## src/rtl/check_sequencer_pkg.sv

```systemverilog
// Shared types and constants for the check_sequencer block: FSM states,
// LFSR feedback taps, scoreboard widths and the stimulus rotation helpers.
package check_pkg;

  typedef enum logic [1:0] {
    ST_IDLE  = 2'd0,
    ST_RUN   = 2'd1,
    ST_DRAIN = 2'd2,
    ST_DONE  = 2'd3
  } state_e;

  // Feedback taps 64,63,61,60 counted from 1, i.e. state bits 63,62,60,59.
  localparam logic [63:0] LFSR_TAPS  = 64'hD800_0000_0000_0000;
  localparam int          ERR_CNT_W  = 16;
  localparam logic [ERR_CNT_W-1:0] NO_ERR_IDX = 16'hFFFF;

  function automatic logic [63:0] lfsr_next(input logic [63:0] s);
    return {s[62:0], ^(s & LFSR_TAPS)};
  endfunction

  function automatic logic [63:0] rot32(input logic [63:0] s);
    return {s[31:0], s[63:32]};
  endfunction

  function automatic logic [63:0] rotl1(input logic [63:0] s);
    return {s[62:0], s[63]};
  endfunction

endpackage

```

## src/rtl/check_sequencer_if.sv

```systemverilog
// Bundle between check_sequencer and the circuits under test: run request,
// stimulus buses, the two compared output channels and the result summary.
interface check_sequencer_if #(
  parameter int IN_WIDTH  = 64,
  parameter int DATAWIDTH = 32
);
  logic                 start;
  logic [IN_WIDTH-1:0]  a;
  logic [IN_WIDTH-1:0]  b;
  logic [IN_WIDTH-1:0]  c;
  logic                 stim_valid;
  logic [DATAWIDTH-1:0] zref;
  logic [DATAWIDTH-1:0] zmeas;
  logic [DATAWIDTH-1:0] xref;
  logic [DATAWIDTH-1:0] xmeas;
  logic                 zerr;
  logic                 xerr;
  logic                 busy;
  logic                 done;
  logic                 pass;
  logic [15:0]          err_count;
  logic [15:0]          first_err_idx;

  modport master (
    input  start, zref, zmeas, xref, xmeas,
    output a, b, c, stim_valid, zerr, xerr, busy, done, pass,
           err_count, first_err_idx
  );

  modport slave (
    output start, zref, zmeas, xref, xmeas,
    input  a, b, c, stim_valid, zerr, xerr, busy, done, pass,
           err_count, first_err_idx
  );
endinterface

```

## src/rtl/check_sequencer_stim_lfsr.sv

```systemverilog
// Stimulus generator: 64-bit Fibonacci LFSR with seed load and step enable,
// producing registered a/b/c vectors resized to IN_WIDTH (zero when cleared).
module stim_lfsr
  import check_pkg::*;
#(
  parameter int          IN_WIDTH = 64,
  parameter logic [63:0] SEED     = 64'h1
) (
  input  logic                clk_i,
  input  logic                rst_i,
  input  logic                load_i,
  input  logic                step_i,
  input  logic                clr_i,
  output logic [IN_WIDTH-1:0] a_o,
  output logic [IN_WIDTH-1:0] b_o,
  output logic [IN_WIDTH-1:0] c_o
);

  localparam int EXT_W = (IN_WIDTH > 64) ? IN_WIDTH : 64;

  logic [63:0]         state_q, state_d;
  logic [IN_WIDTH-1:0] a_q, a_d, b_q, b_d, c_q, c_d;

  // Truncates or zero-extends a 64-bit value onto the stimulus bus width.
  function automatic logic [IN_WIDTH-1:0] fit(input logic [63:0] v);
    logic [EXT_W-1:0] ext;
    ext = EXT_W'(v);
    return ext[IN_WIDTH-1:0];
  endfunction

  // Next LFSR state and the vector that state produces on the buses.
  always_comb begin
    state_d = state_q;
    if (load_i) begin
      state_d = SEED;
    end else if (step_i) begin
      state_d = lfsr_next(state_q);
    end else begin
      state_d = state_q;
    end
    if (clr_i) begin
      a_d = '0;
      b_d = '0;
      c_d = '0;
    end else begin
      a_d = fit(state_d);
      b_d = fit(rot32(state_d));
      c_d = fit(state_d ^ rotl1(state_d));
    end
  end

  // LFSR state and stimulus output registers.
  always_ff @(posedge clk_i) begin
    if (rst_i) begin
      state_q <= SEED;
      a_q     <= '0;
      b_q     <= '0;
      c_q     <= '0;
    end else begin
      state_q <= state_d;
      a_q     <= a_d;
      b_q     <= b_d;
      c_q     <= c_d;
    end
  end

  assign a_o = a_q;
  assign b_o = b_q;
  assign c_o = c_q;

endmodule

```

## src/rtl/check_sequencer.sv

```systemverilog
// Self-checking sequencer: issues LFSR vectors, tracks the fixed circuit latency
// and scores two output channels. CHECK_SEQUENCER_STOP_ON_ERR_EN ends a run at the first mismatch.
module check_sequencer
  import check_pkg::*;
#(
  parameter int          IN_WIDTH    = 64,
  parameter int          DATAWIDTH   = 32,
  parameter int          LATENCY     = 2,
  parameter int          NUM_VECTORS = 256,
  parameter logic [63:0] SEED        = 64'h1
) (
  input logic              Clk,
  input logic              Rst,
  check_sequencer_if.master io
);

  state_e                   state_q, state_d, nat_d;
  logic [15:0]              vec_idx_q, vec_idx_d;
  logic [15:0]              drain_q, drain_d;
  logic [LATENCY-1:0]       vld_q, vld_d;
  logic [LATENCY-1:0][15:0] idx_q, idx_d;
  logic [ERR_CNT_W-1:0]     err_q, err_d;
  logic [15:0]              first_q, first_d;
  logic                     stim_valid_q, zerr_q, xerr_q, busy_q, done_q, pass_q;
  logic                     run_entry, in_flight_d, stop_hit;
  logic                     cmp_fire, z_mis, x_mis;
  logic [DATAWIDTH-1:0]     zdiff, xdiff;
  logic [ERR_CNT_W:0]       err_sum;

  // The pipeline head carries the vector whose circuit outputs are valid now.
  assign cmp_fire = vld_q[LATENCY-1];
  assign zdiff    = io.zmeas ^ io.zref;
  assign xdiff    = io.xmeas ^ io.xref;
  assign z_mis    = cmp_fire & (|zdiff);
  assign x_mis    = cmp_fire & (|xdiff);

`ifdef CHECK_SEQUENCER_STOP_ON_ERR_EN
  assign stop_hit = z_mis | x_mis;
`else
  assign stop_hit = 1'b0;
`endif

  // Next FSM state; start is only honoured from IDLE or DONE.
  always_comb begin
    nat_d = state_q;
    case (state_q)
      ST_IDLE:  nat_d = io.start ? ST_RUN : ST_IDLE;
      ST_RUN:   nat_d = (vec_idx_q == 16'(NUM_VECTORS - 1)) ? ST_DRAIN : ST_RUN;
      ST_DRAIN: nat_d = (drain_q == 16'(LATENCY - 1)) ? ST_DONE : ST_DRAIN;
      ST_DONE:  nat_d = io.start ? ST_RUN : ST_DONE;
      default:  nat_d = ST_IDLE;
    endcase
    state_d     = stop_hit ? ST_DONE : nat_d;
    run_entry   = (state_d == ST_RUN) && (state_q != ST_RUN);
    in_flight_d = (state_d == ST_RUN) || (state_d == ST_DRAIN);
  end

  // Vector/drain counters, valid-index pipeline and the scoreboard.
  always_comb begin
    vec_idx_d = (state_q == ST_RUN) ? vec_idx_q + 16'd1 : vec_idx_q;
    drain_d   = (state_q == ST_DRAIN) ? drain_q + 16'd1 : 16'd0;
    if (run_entry) begin
      vec_idx_d = 16'd0;
    end else begin
      vec_idx_d = vec_idx_d;
    end

    vld_d    = '0;
    idx_d    = idx_q;
    idx_d[0] = vec_idx_q;
    for (int i = 1; i < LATENCY; i++) begin
      idx_d[i] = idx_q[i-1];
    end
    if (in_flight_d) begin
      vld_d[0] = stim_valid_q;
      for (int i = 1; i < LATENCY; i++) begin
        vld_d[i] = vld_q[i-1];
      end
    end else begin
      vld_d = '0;
    end

    err_d   = err_q;
    first_d = first_q;
    err_sum = {1'b0, err_q} + (ERR_CNT_W + 1)'(z_mis) + (ERR_CNT_W + 1)'(x_mis);
    if (run_entry) begin
      err_d   = '0;
      first_d = NO_ERR_IDX;
    end else if (cmp_fire) begin
      err_d = err_sum[ERR_CNT_W] ? NO_ERR_IDX : err_sum[ERR_CNT_W-1:0];
      if ((z_mis || x_mis) && (first_q == NO_ERR_IDX)) begin
        first_d = idx_q[LATENCY-1];
      end else begin
        first_d = first_q;
      end
    end else begin
      err_d   = err_q;
      first_d = first_q;
    end
  end

  // State, counters, pipeline and registered status outputs.
  always_ff @(posedge Clk) begin
    if (Rst) begin
      state_q      <= ST_IDLE;
      vec_idx_q    <= 16'd0;
      drain_q      <= 16'd0;
      vld_q        <= '0;
      idx_q        <= '0;
      err_q        <= '0;
      first_q      <= NO_ERR_IDX;
      stim_valid_q <= 1'b0;
      zerr_q       <= 1'b0;
      xerr_q       <= 1'b0;
      busy_q       <= 1'b0;
      done_q       <= 1'b0;
      pass_q       <= 1'b0;
    end else begin
      state_q      <= state_d;
      vec_idx_q    <= vec_idx_d;
      drain_q      <= drain_d;
      vld_q        <= vld_d;
      idx_q        <= idx_d;
      err_q        <= err_d;
      first_q      <= first_d;
      stim_valid_q <= (state_d == ST_RUN);
      zerr_q       <= z_mis;
      xerr_q       <= x_mis;
      busy_q       <= in_flight_d;
      done_q       <= (state_d == ST_DONE);
      pass_q       <= (state_d == ST_DONE) && (err_d == '0);
    end
  end

  stim_lfsr #(
    .IN_WIDTH (IN_WIDTH),
    .SEED     (SEED)
  ) u_stim (
    .clk_i  (Clk),
    .rst_i  (Rst),
    .load_i (run_entry),
    .step_i ((state_q == ST_RUN) && (state_d == ST_RUN)),
    .clr_i  (state_d != ST_RUN),
    .a_o    (io.a),
    .b_o    (io.b),
    .c_o    (io.c)
  );

  assign io.stim_valid    = stim_valid_q;
  assign io.zerr          = zerr_q;
  assign io.xerr          = xerr_q;
  assign io.busy          = busy_q;
  assign io.done          = done_q;
  assign io.pass          = pass_q;
  assign io.err_count     = err_q;
  assign io.first_err_idx = first_q;

endmodule

```

## src/flat_wrapper.sv

```systemverilog
// flat-port wrapper written by rule: the top's interface ports become plain ports
module check_sequencer_flat import check_pkg::*;
#(
  parameter int          IN_WIDTH    = 64,
  parameter int          DATAWIDTH   = 32,
  parameter int          LATENCY     = 2,
  parameter int          NUM_VECTORS = 256,
  parameter logic [63:0] SEED        = 64'h1
)
  (Clk, Rst, io_start, io_zref, io_zmeas, io_xref, io_xmeas, io_a, io_b, io_c, io_stim_valid, io_zerr, io_xerr, io_busy, io_done, io_pass, io_err_count, io_first_err_idx);
  check_sequencer_if #(.IN_WIDTH(IN_WIDTH), .DATAWIDTH(DATAWIDTH)) io_i ();
  input logic Clk;
  input logic Rst;
  input wire logic [$bits(io_i.start)-1:0] io_start;
  input wire logic [$bits(io_i.zref)-1:0] io_zref;
  input wire logic [$bits(io_i.zmeas)-1:0] io_zmeas;
  input wire logic [$bits(io_i.xref)-1:0] io_xref;
  input wire logic [$bits(io_i.xmeas)-1:0] io_xmeas;
  output wire logic [$bits(io_i.a)-1:0] io_a;
  output wire logic [$bits(io_i.b)-1:0] io_b;
  output wire logic [$bits(io_i.c)-1:0] io_c;
  output wire logic [$bits(io_i.stim_valid)-1:0] io_stim_valid;
  output wire logic [$bits(io_i.zerr)-1:0] io_zerr;
  output wire logic [$bits(io_i.xerr)-1:0] io_xerr;
  output wire logic [$bits(io_i.busy)-1:0] io_busy;
  output wire logic [$bits(io_i.done)-1:0] io_done;
  output wire logic [$bits(io_i.pass)-1:0] io_pass;
  output wire logic [$bits(io_i.err_count)-1:0] io_err_count;
  output wire logic [$bits(io_i.first_err_idx)-1:0] io_first_err_idx;
  assign io_i.start = io_start;
  assign io_i.zref = io_zref;
  assign io_i.zmeas = io_zmeas;
  assign io_i.xref = io_xref;
  assign io_i.xmeas = io_xmeas;
  assign io_a = io_i.a;
  assign io_b = io_i.b;
  assign io_c = io_i.c;
  assign io_stim_valid = io_i.stim_valid;
  assign io_zerr = io_i.zerr;
  assign io_xerr = io_i.xerr;
  assign io_busy = io_i.busy;
  assign io_done = io_i.done;
  assign io_pass = io_i.pass;
  assign io_err_count = io_i.err_count;
  assign io_first_err_idx = io_i.first_err_idx;
  check_sequencer #(.IN_WIDTH(IN_WIDTH), .DATAWIDTH(DATAWIDTH), .LATENCY(LATENCY), .NUM_VECTORS(NUM_VECTORS), .SEED(SEED)) u_core (.Clk(Clk), .Rst(Rst), .io(io_i));
endmodule
```

## config.mk

```make
export PLATFORM = asap7
export DESIGN_NAME = check_sequencer_flat
export DESIGN_NICKNAME = d
export VERILOG_FILES = /design/src/rtl/check_sequencer_pkg.sv /design/src/rtl/check_sequencer_if.sv /design/src/rtl/check_sequencer_stim_lfsr.sv /design/src/rtl/check_sequencer.sv /design/src/flat_wrapper.sv
export SDC_FILE = /design/constraint.sdc
export NUM_CORES = 1
export LEC_CHECK = 0
export ABC_CLOCK_PERIOD_IN_PS = 540
export BUFFER_PORTS_ARGS = -buffer_cell BUFx3_ASAP7_75t_R
export CORE_MARGIN = 1.2
export CORE_UTILIZATION = 54
export CORNER = BC
export DETAILED_ROUTE_END_ITERATION = 10
export PLACE_DENSITY = 0.82
export RECOVER_POWER = 25
export SLEW_MARGIN = 10
export SYNTH_ARGS = -nofsm -noshare
export SYNTH_HDL_FRONTEND = slang
export SYNTH_SLANG_ARGS = --single-unit
export TNS_END_PERCENT = 50
```

## constraint.sdc

```tcl
# times in ps, capacitances in fF
create_clock -name Clk -period 540 [get_ports Clk]
set_input_delay 108 -clock Clk [delete_from_list [all_inputs] [get_ports Clk]]
set_output_delay 108 -clock Clk [all_outputs]
set_load 10 [all_outputs]
```

==> results of run 1 <==
-- routing by layer --
layer	track usage (%)	share of wire (%)	vias up	routed length (um)
M7	0	0	-	0
M1	-	-	4605	-
M2	19.0	38	5477	1200
M4	3.15	8.7	271	276
M6	0	0	0	0
M5	3.55	7.2	0	227
M3	17.3	46	635	1460
-- stage by stage --
step	util [%]	cell area (um2)	worst slack, ps	power [mW]
2_1_floorplan	-	181	69.9	1.24
3_3_place_gp	63.2	209	53.1	1.31
3_5_place_dp	63.2	209	47.5	1.31
4_1_cts	65.8	217	126	1.96
5_1_grt	65.5	216	116	2.00
6_report	65.5	216	121	1.95
-- worst paths after layout --
kind | start | endpoint | cells after the start
worst max-delay path | io_xmeas[1] | u_core.io.pass$_SDFF_PP0_ | 15
worst min-delay path | u_core.idx_d[30]$_SDFF_PP0_ | u_core.idx_q[30]$_SDFF_PP0_ | 1
worst max register to register | u_core.vec_idx_q[11]$_SDFFE_PP0P_ | u_core.u_stim.c_o[21]$_SDFF_PP0_ | 9
worst min register to register | u_core.idx_d[30]$_SDFF_PP0_ | u_core.idx_q[30]$_SDFF_PP0_ | 1
-- flip-flops by register name, summed over array words and instances (netlist names) --
| name | cells |
|---|---|
| u_core.io.err_count | 16 |
| u_core.u_stim.b_o | 1 |
| u_core.u_stim.c_o | 64 |
| u_core.idx_q | 16 |
| u_core.io.zerr | 1 |
| u_core.vld_q | 2 |
| u_core.vec_idx_q | 16 |
| u_core.u_stim.a_o | 63 |
| u_core.io.pass | 1 |
| u_core.io.first_err_idx | 16 |
| u_core.state_q | 2 |
| u_core.drain_q | 16 |
| u_core.idx_d | 16 |
| u_core.io.xerr | 1 |
| u_core.io.stim_valid | 1 |
| u_core.u_stim.state_q | 64 |
| u_core.io.done | 1 |
| u_core.io.busy | 1 |
-- power by group through the flow --
| stage | registers, mW | logic [mW] | clock network, mW |
|---|---|---|---|
| after floorplan | 0.912 | 0.323 | 0 |
| after global placement | 0.914 | 0.394 | 0 |
| after detailed placement | 0.914 | 0.396 | 0 |
| after CTS | 0.889 | 0.397 | 0.674 |
| after global routing | 0.889 | 0.408 | 0.701 |
| final | 0.888 | 0.393 | 0.667 |
-- synth_stat cells, types with 11 or more instances --
cell,count,area share (%)
OR2x2_ASAP7_75t_R,15,0.73
OR3x1_ASAP7_75t_R,24,1.2
NAND2x1_ASAP7_75t_R,19,0.92
AO21x1_ASAP7_75t_R,77,3.7
XOR2x2_ASAP7_75t_R,125,11
BUFx2_ASAP7_75t_R,104,4.2
OR4x1_ASAP7_75t_R,19,1.1
AND2x2_ASAP7_75t_R,141,6.8
OAI21x1_ASAP7_75t_R,25,1.6
AND3x1_ASAP7_75t_R,38,1.8
OA21x2_ASAP7_75t_R,11,0.62
DFFHQNx1_ASAP7_75t_R,298,48
XNOR2x2_ASAP7_75t_R,15,1.3
INVx1_ASAP7_75t_R,184,4.4
OR5x1_ASAP7_75t_R,11,0.71
NOR2x1_ASAP7_75t_R,178,8.6
-- cell usage in the layout (no fill, tap or decap), types with 25 or more instances in the layout --
cell type	synthesis	routed
DFFHQNx1_ASAP7_75t_R	298	298
BUFx3_ASAP7_75t_R	8	294
INVx1_ASAP7_75t_R	184	184
NOR2x1_ASAP7_75t_R	178	178
AND2x2_ASAP7_75t_R	141	141
XOR2x2_ASAP7_75t_R	125	125
BUFx2_ASAP7_75t_R	104	85
AO21x1_ASAP7_75t_R	77	76
AND3x1_ASAP7_75t_R	38	38
BUFx8_ASAP7_75t_R	0	29
OAI21x1_ASAP7_75t_R	25	25
-- layout make-up --
class,instances,share of cell area [%]
clock buffers,56,3.82
clock inverters,4,0.148
multi-input cells,736,35.9
flip-flops and latches,298,40.2
inverters,184,3.72
repair buffers,367,14.4
well taps,134,1.81
-- cell families after synthesis --
| logic type | count (synthesis) |
|---|---|
| AO/OA/AOI/OAI | 132 |
| XOR/XNOR | 142 |
| adder cells (fa/ha/maj) | 1 |
| buffers and inverters | 297 |
| flip-flops | 298 |
| AND/OR/NAND/NOR | 461 |
==> results.yml, run 1 <==
pwr:
  combinationalPowerShare_pct: 20.2
  p_seq_share_pct: 45.6
  clock_group_share_of_total_power_pct: 34.2
  power.static_leakage_nw: 146
  cell_internal_pwr_mw: 1.45
  vdd_drop_max_mv: 2.30
  netSwitchingFraction_pct: 25.8
  power.net_switching_uw: 503
  power-per-cell-area_nw_per_um2: 9020
logic_synthesis:
  async_flop_share_pct: 0
  synth_top_flop_cell: "DFFHQNx1_ASAP7_75t_R"
  synth_cell_type_count: 33
  syn_avg_cell_area_um2: 0.136
  synth.yosys.seq_area_share_pct: 48.0
  syn_area_um2: 181
  xor_xnor_cell_area_share_of_the_yosys_netlist_pct: 12.6
  syn_inst: 1331
  combinational_family_with_the_most_area_after_synthesis: "simple AND/OR/NAND/NOR gates"
  synth.ff_latch_count: 298
  synth_fa_ha_area_share_pct: 0.113
  ys_warn_count: 1
  post_synth_and_or_nand_nor_area_fraction_pct: 22.9
  synth.net_count: 1463
  synth_compound_area_share_pct: 7.29
final_layout:
  nFillCells: 1646
  multiInputGateArea_um2: 77.6
  register_area_um2: 86.9
  antenna_cells_inserted: 0
  finalNonFillerCells: 1779
  nNetsFinal: 1753
  area_growth_syn_to_layout_pct: 19.4
  layout-drive-gt1-share_pct: 45.1
detailed_routing:
  detail-route-antenna-nets: 0
  via_per_inst: 6.18
  finalWirelength_um: 3160
  route.detailed.wl_per_inst_um: 1.78
  route.detailed.drc: 0
  first_pass_iters: 4
  detailed_route_via_count: 10988
  drt_iter0_drc: 215
worst_setup_path:
  critical_path.max_stage_delay_ps: 39
  timing_worst_setup_path_type: "input pin to flip-flop"
  worstPathRequired_ps: 599
  crit_slowest_cell: "OR5x1_ASAP7_75t_R"
  worst_path_dominant_cell_family: "simple AND/OR/NAND/NOR gates"
  maximum_fanout_encountered_on_the_critical_timing_path: 6
  cp.arrival_ps: 478
  timing.critical_path.buf_inv: 1
  critPathLaunchType: "input pin"
  crit_path_end_kind: "flip-flop"
  worstPathCellList: "BUFx2, XOR2x2, OR4x1, OR5x1, OR3x4, OR4x1, AND2x2, FAx1, OR5x1, OR2x2, AND4x1, AO21x1, AND5x1, AND5x1, AND4x1"
  regToRegSetupSlack_ps: 141
die:
  core_region_um2: 330
  dieWidth_um: 20.7
  die-area_um2: 429
  die_height_um: 20.7
  initial_utilization_pct: 54.8
  core.rowCount: 67
  boundaryPins: 361
run_status:
  run_status: "finished, violations left"
  violations_in_the_final_reports: "slew limit"
timing:
  relSlewSlack_pct: -13.6
  post-route-period-util_pct: 77.6
  setup_violations: 0
  timing_hold_violations_final: 0
  setup_skew_ps: 5.50
  final.min_clock_period_ps: 419
  slew_violations: 61
  tightestPinTransition_ps: 363
  unrepaired_setup_endpoints_after_global_routing: "no"
  timing.hold.ws_ps: 31.7
  achievable-frequency_ghz: 2.38
  setup_tns_ps: 0
placed_design:
  estimated_wirelength_of_the_detail_placed_design_um: 2460
  place_congestion: 0.566
  dpl.cell_count: 1719
  io_buffers: 360
worst_hold_path:
  worst_hold_path_type: "flip-flop to flip-flop"
run:
  maxCapViolCount: 0
global_route:
  grt_pass1_wl_um: 5060
  grt_start_max_net_pins: 74
  number_of_global_route_vias_before_repair: 10567
  grt_total_usage_pct: 8.75
  overflow: 0
clock_tree:
  hold_buffers: 0
  tritoncts_num_sinks: 298
  post-cts-setup-buffer-count: 0
  cts_made_buffers: 34
  post_cts_resize_count: 0
  cts_tree: "built"
  htree_levels: 2
  clk_latency_ps: 70
  cts.clk_slew.worst_paths_ps: 11
  clk_tree_root_cell: "BUFx4_ASAP7_75t_R"
  ctsLongestPathBuffers: 3
Note: power is estimated with default switching activity, not from simulation.
==> run 2: changes to the inputs <==
--- a/config.mk
+++ b/config.mk
@@ -5,10 +5,11 @@
 export SDC_FILE = /design/constraint.sdc
 export NUM_CORES = 1
 export LEC_CHECK = 0
-export ABC_CLOCK_PERIOD_IN_PS = 540
+export ABC_AREA = 1
+export ABC_CLOCK_PERIOD_IN_PS = 426
 export BUFFER_PORTS_ARGS = -buffer_cell BUFx3_ASAP7_75t_R
 export CORE_MARGIN = 1.2
-export CORE_UTILIZATION = 54
+export CORE_UTILIZATION = 55
 export CORNER = BC
 export DETAILED_ROUTE_END_ITERATION = 10
 export PLACE_DENSITY = 0.82
==> constraint.sdc (replaced) <==
# times in ps, capacitances in fF
create_clock -name Clk -period 426 [get_ports Clk]
set_input_delay 85.2 -clock Clk [delete_from_list [all_inputs] [get_ports Clk]]
set_output_delay 85.2 -clock Clk [all_outputs]
set_load 10 [all_outputs]
==> run 2 against run 1 <==
Compared with the run above:
- synthesized area up 9.5%
- synthesized cell count up 13%
- combinational power is 52% higher
- clock skew shrank 0.16 ps
- the flow now finishes without violations
- cell count increased by 9.2%
- clock power increased by 21%
- wire length is 16% higher
- via count grew 13%
- largest cell class is now multi-input combinational cells
- core utilization is 0.23 points higher
- sequential power grew 30%
- die area grew 6.6%
- clock-buffer cell count is 3 lower
==> results.yml, run 2 <==
global_route:
  grt_start_max_net_pins: 67
  overflow: 0
  grt_total_usage_pct: 9.55
  number_of_global_route_vias_before_repair: 12141
  grt_pass1_wl_um: 5830
die:
  die_height_um: 21.4
  initial_utilization_pct: 56.3
  die-area_um2: 457
  dieWidth_um: 21.4
  core.rowCount: 69
  core_region_um2: 352
  boundaryPins: 361
logic_synthesis:
  ys_warn_count: 1
  synth.yosys.seq_area_share_pct: 43.9
  xor_xnor_cell_area_share_of_the_yosys_netlist_pct: 5.51
  syn_area_um2: 198
  synth.top_cell.area_share_pct: 43.9
  syn_inst: 1501
  synth_compound_area_share_pct: 16.6
  synth_area_leader_cell: "DFFHQNx1_ASAP7_75t_R"
  synth_fa_ha_area_share_pct: 0.103
  combinational_family_with_the_most_area_after_synthesis: "simple AND/OR/NAND/NOR gates"
  synth_top_cells_by_area: "DFFHQNx1_ASAP7_75t_R 44%, NOR2x1_ASAP7_75t_R 7.6%, AO21x1_ASAP7_75t_R 5.8%"
  post_synth_and_or_nand_nor_area_fraction_pct: 23.9
  synth_top_flop_cell: "DFFHQNx1_ASAP7_75t_R"
  async_flop_share_pct: 0
  yosys.cell_count.top_type: "DFFHQNx1_ASAP7_75t_R"
  synth_cell_type_count: 33
  synth.ff_latch_count: 298
  synth.net_count: 1633
  syn_avg_cell_area_um2: 0.132
  post_synth_most_frequent_cells: "298 x DFFHQNx1_ASAP7_75t_R, 209 x INVx1_ASAP7_75t_R, 172 x NOR2x1_ASAP7_75t_R, 132 x AO21x1_ASAP7_75t_R, 105 x BUFx2_ASAP7_75t_R"
detailed_routing:
  first_pass_iters: 3
  route.detailed.wl_per_inst_um: 1.88
  detail-route-antenna-nets: 0
  finalWirelength_um: 3660
  drt_iter0_drc: 221
  detailed_route_via_count: 12402
  via_per_inst: 6.38
  route.detailed.drc: 0
clock_tree:
  cts_tree: "built"
  tritoncts_num_sinks: 298
  htree_levels: 2
  ctsLongestPathBuffers: 3
  post_cts_resize_count: 0
  cts.clk_slew.worst_paths_ps: 13
  clk_latency_ps: 69
  cts_made_buffers: 34
  clk_tree_root_cell: "BUFx4_ASAP7_75t_R"
  hold_buffers: 0
  post-cts-setup-buffer-count: 0
worst_hold_path:
  worst_hold_path_type: "flip-flop to flip-flop"
timing:
  timing.hold.ws_ps: 30.0
  setup_skew_ps: 5.33
  timing_hold_violations_final: 0
  relSlewSlack_pct: 21.7
  achievable-frequency_ghz: 2.75
  tightestPinTransition_ps: 250
  setup_violations: 0
  slew_violations: 0
  setup_tns_ps: 0
  post-route-period-util_pct: 85.4
  unrepaired_setup_endpoints_after_global_routing: "no"
  final.min_clock_period_ps: 364
worst_setup_path:
  cp.arrival_ps: 420
  regToRegSetupSlack_ps: 62
  worstPathRequired_ps: 482
  worst_path_dominant_cell_family: "simple AND/OR/NAND/NOR gates"
  worstPathCellList: "NOR2x1, AND3x1, NAND2x2, OAI21x1, NAND2x1, NAND2x2, NOR2x1, BUFx24, OAI21x1, AOI21x1"
  critical_path.max_stage_delay_ps: 64
  maximum_fanout_encountered_on_the_critical_timing_path: 53
  timing_worst_setup_path_type: "flip-flop to flip-flop"
  critPathLaunchType: "flip-flop"
  crit_slowest_cell: "NOR2x1_ASAP7_75t_R"
  crit_path_end_kind: "flip-flop"
  timing.critical_path.buf_inv: 1
run:
  maxCapViolCount: 0
final_layout:
  area_growth_syn_to_layout_pct: 16.8
  layout.cells.most_common_list: "298 x DFFHQNx1_ASAP7_75t_R, 285 x BUFx3_ASAP7_75t_R, 208 x INVx1_ASAP7_75t_R"
  layout_commonest_cell: "DFFHQNx1_ASAP7_75t_R"
  layout-drive-gt1-share_pct: 37.5
  finalNonFillerCells: 1943
  antenna_cells_inserted: 0
  nNetsFinal: 1917
placed_design:
  dpl.cell_count: 1887
  place_congestion: 0.607
  estimated_wirelength_of_the_detail_placed_design_um: 2900
  io_buffers: 360
run_status:
  run_status: "finished, final reports clean"
pwr:
  vdd_drop_max_mv: 2.86
  power.static_leakage_nw: 147
  power-per-cell-area_nw_per_um2: 11000
[run 2: cell types whose count changed after synthesis, sizes merged, moves of 11 or more]
cell   change
XOR2     -103
AOI21     +84
NAND2     +57
AO21      +56
AND2      -55
OAI21     +50
NOR2      +36
INV       +29
XNOR2     +29
OR3       -23
AND4      +12
OR4       -12
BUF       +11
[run 2: per-stage QoR]
stage	utilization, %	setup WS, ps	area, um2	power, mW
final	65.7	62.4	231	2.55
after global routing	65.7	53.3	231	2.61
after CTS	66.1	90.8	233	2.57
after detailed placement	63.8	17.8	225	1.78
after global placement	63.8	24.6	225	1.78
after floorplan	-	33.6	198	1.68
[run 2: logic make-up (layout without fill, tap and decap cells)]
logic type | Yosys count | count (layout)
xor+xnor | 68 | 68
compound gates | 317 | 317
flops | 298 | 298
buf+inv | 337 | 641
simple gates | 480 | 480
fa+ha+maj | 1 | 1
[run 2: routing by layer]
layer	wire length [um]	share of wire (%)	global-route usage, %
M2	1370	37	20.6
M3	1720	47	19.1
M4	311	8.5	3.08
M5	262	7.2	3.88
M6	0	0	0
M7	0	0	0
[run 2: cell type report]
| class | instances | area [um2] |
|---|---|---|
| sequential | 298 | 86.9 |
| inverter | 213 | 9.39 |
| timing repair buffer | 372 | 31.8 |
| fill | 1856 | 121 |
| multi-input combinational | 866 | 91.3 |
| clock inverter | 3 | 0.219 |
| clock buffer | 53 | 7.74 |
| tap | 138 | 4.02 |
[run 2: path summary, 6_finish.rpt]
kind | cells past startpoint | startpoint | end
worst max-delay path | 10 | u_core.vec_idx_q[0]$_SDFFE_PP0P_ | u_core.u_stim.c_o[10]$_SDFF_PP0_
worst min-delay path | 1 | u_core.idx_d[17]$_SDFF_PP0_ | u_core.idx_q[17]$_SDFF_PP0_
worst max register to register | 10 | u_core.vec_idx_q[0]$_SDFFE_PP0P_ | u_core.u_stim.c_o[10]$_SDFF_PP0_
worst min register to register | 1 | u_core.idx_d[17]$_SDFF_PP0_ | u_core.idx_q[17]$_SDFF_PP0_
[run 2: power by group]
group	internal [mW]	switching, mW
sequential	1.13	0.0177
combinational	0.219	0.379
clock	0.448	0.362
total	1.79	0.758
==> run 3: changes to the inputs <==
--- a/config.mk
+++ b/config.mk
@@ -6,13 +6,13 @@
 export NUM_CORES = 1
 export LEC_CHECK = 0
 export ABC_AREA = 1
-export ABC_CLOCK_PERIOD_IN_PS = 426
+export ABC_CLOCK_PERIOD_IN_PS = 425
 export BUFFER_PORTS_ARGS = -buffer_cell BUFx3_ASAP7_75t_R
 export CORE_MARGIN = 1.2
-export CORE_UTILIZATION = 55
+export CORE_UTILIZATION = 59
 export CORNER = BC
 export DETAILED_ROUTE_END_ITERATION = 10
-export PLACE_DENSITY = 0.82
+export PLACE_DENSITY = 0.87
 export RECOVER_POWER = 25
 export SLEW_MARGIN = 10
 export SYNTH_ARGS = -nofsm -noshare
==> constraint.sdc (replaced) <==
# times in ps, capacitances in fF
create_clock -name Clk -period 425 [get_ports Clk]
set_input_delay 85 -clock Clk [delete_from_list [all_inputs] [get_ports Clk]]
set_output_delay 85 -clock Clk [all_outputs]
set_load 10 [all_outputs]
==> run 3 against run 2 <==
Compared with the run above:
- design area is 0.40% lower
- die area decreased by 6.0%
- register-to-register slack better by 15 ps
- total power fell by 1.5%
- sequential power barely moved
- first-iteration DRC count is 17% higher
- largest power group unchanged
- highest routed layer unchanged
- setup slack improved by 15 ps
- clock power shrank 5.7%
- sequential cell count did not move
- global-route usage rose by 0.50 points
- largest cell class unchanged
- hold slack gained 2.3 ps
==> results.yml, run 3 (synthesis gave the netlist of run 2 again) <==
run_status:
  run_status: "finished, final reports clean"
worst_setup_path:
  worstReg2RegEnd: "u_core.io.first_err_idx[14]$_SDFFE_PP1P_"
  timing.critical_path.buf_inv: 1
  cp.arrival_ps: 405
  r2r_start: "u_core.vec_idx_q[0]$_SDFFE_PP0P_"
  ff2ff_path_depth: 10
  critPathLaunchType: "flip-flop"
  worstPathCellList: "NOR2x1, AND3x1, NAND2x2, OAI21x1, NAND2x1, NAND3x2, NAND2x2, BUFx6f, AOI21x1, NAND2x1"
  crit_path_end_kind: "flip-flop"
  regToRegSetupSlack_ps: 78
  worstPathRequired_ps: 482
  critical_path.max_stage_delay_ps: 45
  crit_slowest_cell: "DFFHQNx1_ASAP7_75t_R"
  worst_path_dominant_cell_family: "simple AND/OR/NAND/NOR gates"
  timing_worst_setup_path_type: "flip-flop to flip-flop"
  maximum_fanout_encountered_on_the_critical_timing_path: 48
pwr:
  power.net_switching_uw: 749
  combinationalPowerShare_pct: 23.9
  clock_group_share_of_total_power_pct: 30.4
  p_seq_share_pct: 45.7
  vdd_drop_max_mv: 2.80
  power-per-cell-area_nw_per_um2: 10900
  post_layout_total_power_mw: 2.51
  cell_internal_pwr_mw: 1.76
  netSwitchingFraction_pct: 29.8
  power.static_leakage_nw: 146
die:
  core.rowCount: 67
  initial_utilization_pct: 60.0
  dieWidth_um: 20.7
  die_height_um: 20.7
  core_region_um2: 330
  boundaryPins: 361
  die-area_um2: 429
placed_design:
  io_buffers: 360
  dpl.cell_count: 1885
  place_congestion: 0.596
  estimated_wirelength_of_the_detail_placed_design_um: 2840
  area_after_detailed_placement_um2: 225
run:
  maxCapViolCount: 0
timing:
  post-route-period-util_pct: 81.7
  relSlewSlack_pct: 12.4
  setup_violations: 0
  slew_violations: 0
  setup_tns_ps: 0
  timing_hold_violations_final: 0
  setup_skew_ps: 4.94
  final.min_clock_period_ps: 347
  tightestPinTransition_ps: 280
  unrepaired_setup_endpoints_after_global_routing: "no"
  achievable-frequency_ghz: 2.88
worst_hold_path:
  timing.hold.worst_path_depth: 1
  worst_hold_path_type: "flip-flop to flip-flop"
  worst_hold_path.endpoint: "u_core.idx_q[16]$_SDFF_PP0_"
  hold_path_startpoint: "u_core.idx_d[16]$_SDFF_PP0_"
detailed_routing:
  m4WireLength_um: 336
  route.detailed.drc: 0
  route.layer.m2.wl_um: 1320
  drt_iter0_drc: 259
  detailed_route_via_count: 12579
  wl_m3_um: 1670
  first_pass_iters: 3
  route.detailed.wl_per_inst_um: 1.86
  via_per_inst: 6.49
  finalWirelength_um: 3600
  detail-route-antenna-nets: 0
global_route:
  grt_pass1_wl_um: 5830
  global_route.usage.m4_pct: 3.06
  overflow: 0
  grt_util_m3_pct: 19.6
  grt_start_max_net_pins: 67
  gr_util_m2_pct: 22.1
  global_route.peak_usage_layer: "M2"
  grt_total_usage_pct: 10.1
  number_of_global_route_vias_before_repair: 12267
clock_tree:
  post_cts_resize_count: 0
  clk_tree_root_cell: "BUFx4_ASAP7_75t_R"
  htree_levels: 2
  tritoncts_num_sinks: 298
  cts.clk_slew.worst_paths_ps: 12
  clk_latency_ps: 69
  hold_buffers: 0
  ctsLongestPathBuffers: 3
  cts_made_buffers: 34
  cts_tree: "built"
  post-cts-setup-buffer-count: 0
final_layout:
  layout-drive-gt1-share_pct: 37.5
  area_growth_syn_to_layout_pct: 16.3
  antenna_cells_inserted: 0
  layout.cells.most_common_list: "298 x DFFHQNx1_ASAP7_75t_R, 287 x BUFx3_ASAP7_75t_R, 208 x INVx1_ASAP7_75t_R"
  finalNonFillerCells: 1938
  layout_commonest_cell: "DFFHQNx1_ASAP7_75t_R"
  final_area_um2: 230
  nNetsFinal: 1919
[run 3: area by class of cell]
class	count	area, um2
clock buffer	52	7.26
clock inverter	1	0.0729
multi-input combinational	866	91.3
sequential	298	86.9
tap	134	3.91
fill	1643	99.8
timing repair buffer	374	31.6
inverter	213	9.39
[run 3: power groups by stage]
stage / clock (mW) / sequential (mW) / combinational (mW)
2_1_floorplan: 0 / 1.18 / 0.502
3_3_place_gp: 0 / 1.18 / 0.605
3_5_place_dp: 0 / 1.18 / 0.609
4_1_cts: 0.770 / 1.15 / 0.610
5_1_grt: 0.803 / 1.15 / 0.623
6_report: 0.764 / 1.15 / 0.602
[run 3: stage by stage]
step	setup slack (ps)	util, %	hold WS (ps)
after floorplan	32.8	-	32.7
after global placement	23.1	68.0	33.0
after detailed placement	19.3	68.0	33.1
after CTS	92.1	70.2	32.4
after global routing	69.1	69.8	33.9
final	77.7	69.8	32.3
[run 3: metal layers]
layer | vias up | part of all wire (%)
M4 | 267 | 9.3
M5 | 0 | 7.7
M2 | 6411 | 37
M3 | 709 | 46
M7 | - | 0
M6 | 0 | 0
M1 | 5192 | -
[run 3: worst max-delay path by stage]
stage,start,slack (ps),cells past startpoint,endpoint
finish,u_core.vec_idx_q[0]$_SDFFE_PP0P_,78,10,u_core.io.first_err_idx[14]$_SDFFE_PP1P_
floorplan,io_xmeas[1],33,15,u_core.io.pass$_SDFF_PP0_
global placement,io_xmeas[1],23,17,u_core.io.pass$_SDFF_PP0_
global route,u_core.vec_idx_q[0]$_SDFFE_PP0P_,69,10,u_core.io.first_err_idx[14]$_SDFFE_PP1P_
detailed placement,io_xmeas[1],19,17,u_core.io.pass$_SDFF_PP0_
CTS,io_xmeas[1],92,17,u_core.io.pass$_SDFF_PP0_
[run 3: worst reg2reg max path: cells and delay by family, from the launching register on]
family / cells / stage delay [ps]
buffers and inverters: 1 / 25
flip-flops: 1 / 45
AO/OA/AOI/OAI: 2 / 104
AND/OR/NAND/NOR: 7 / 162
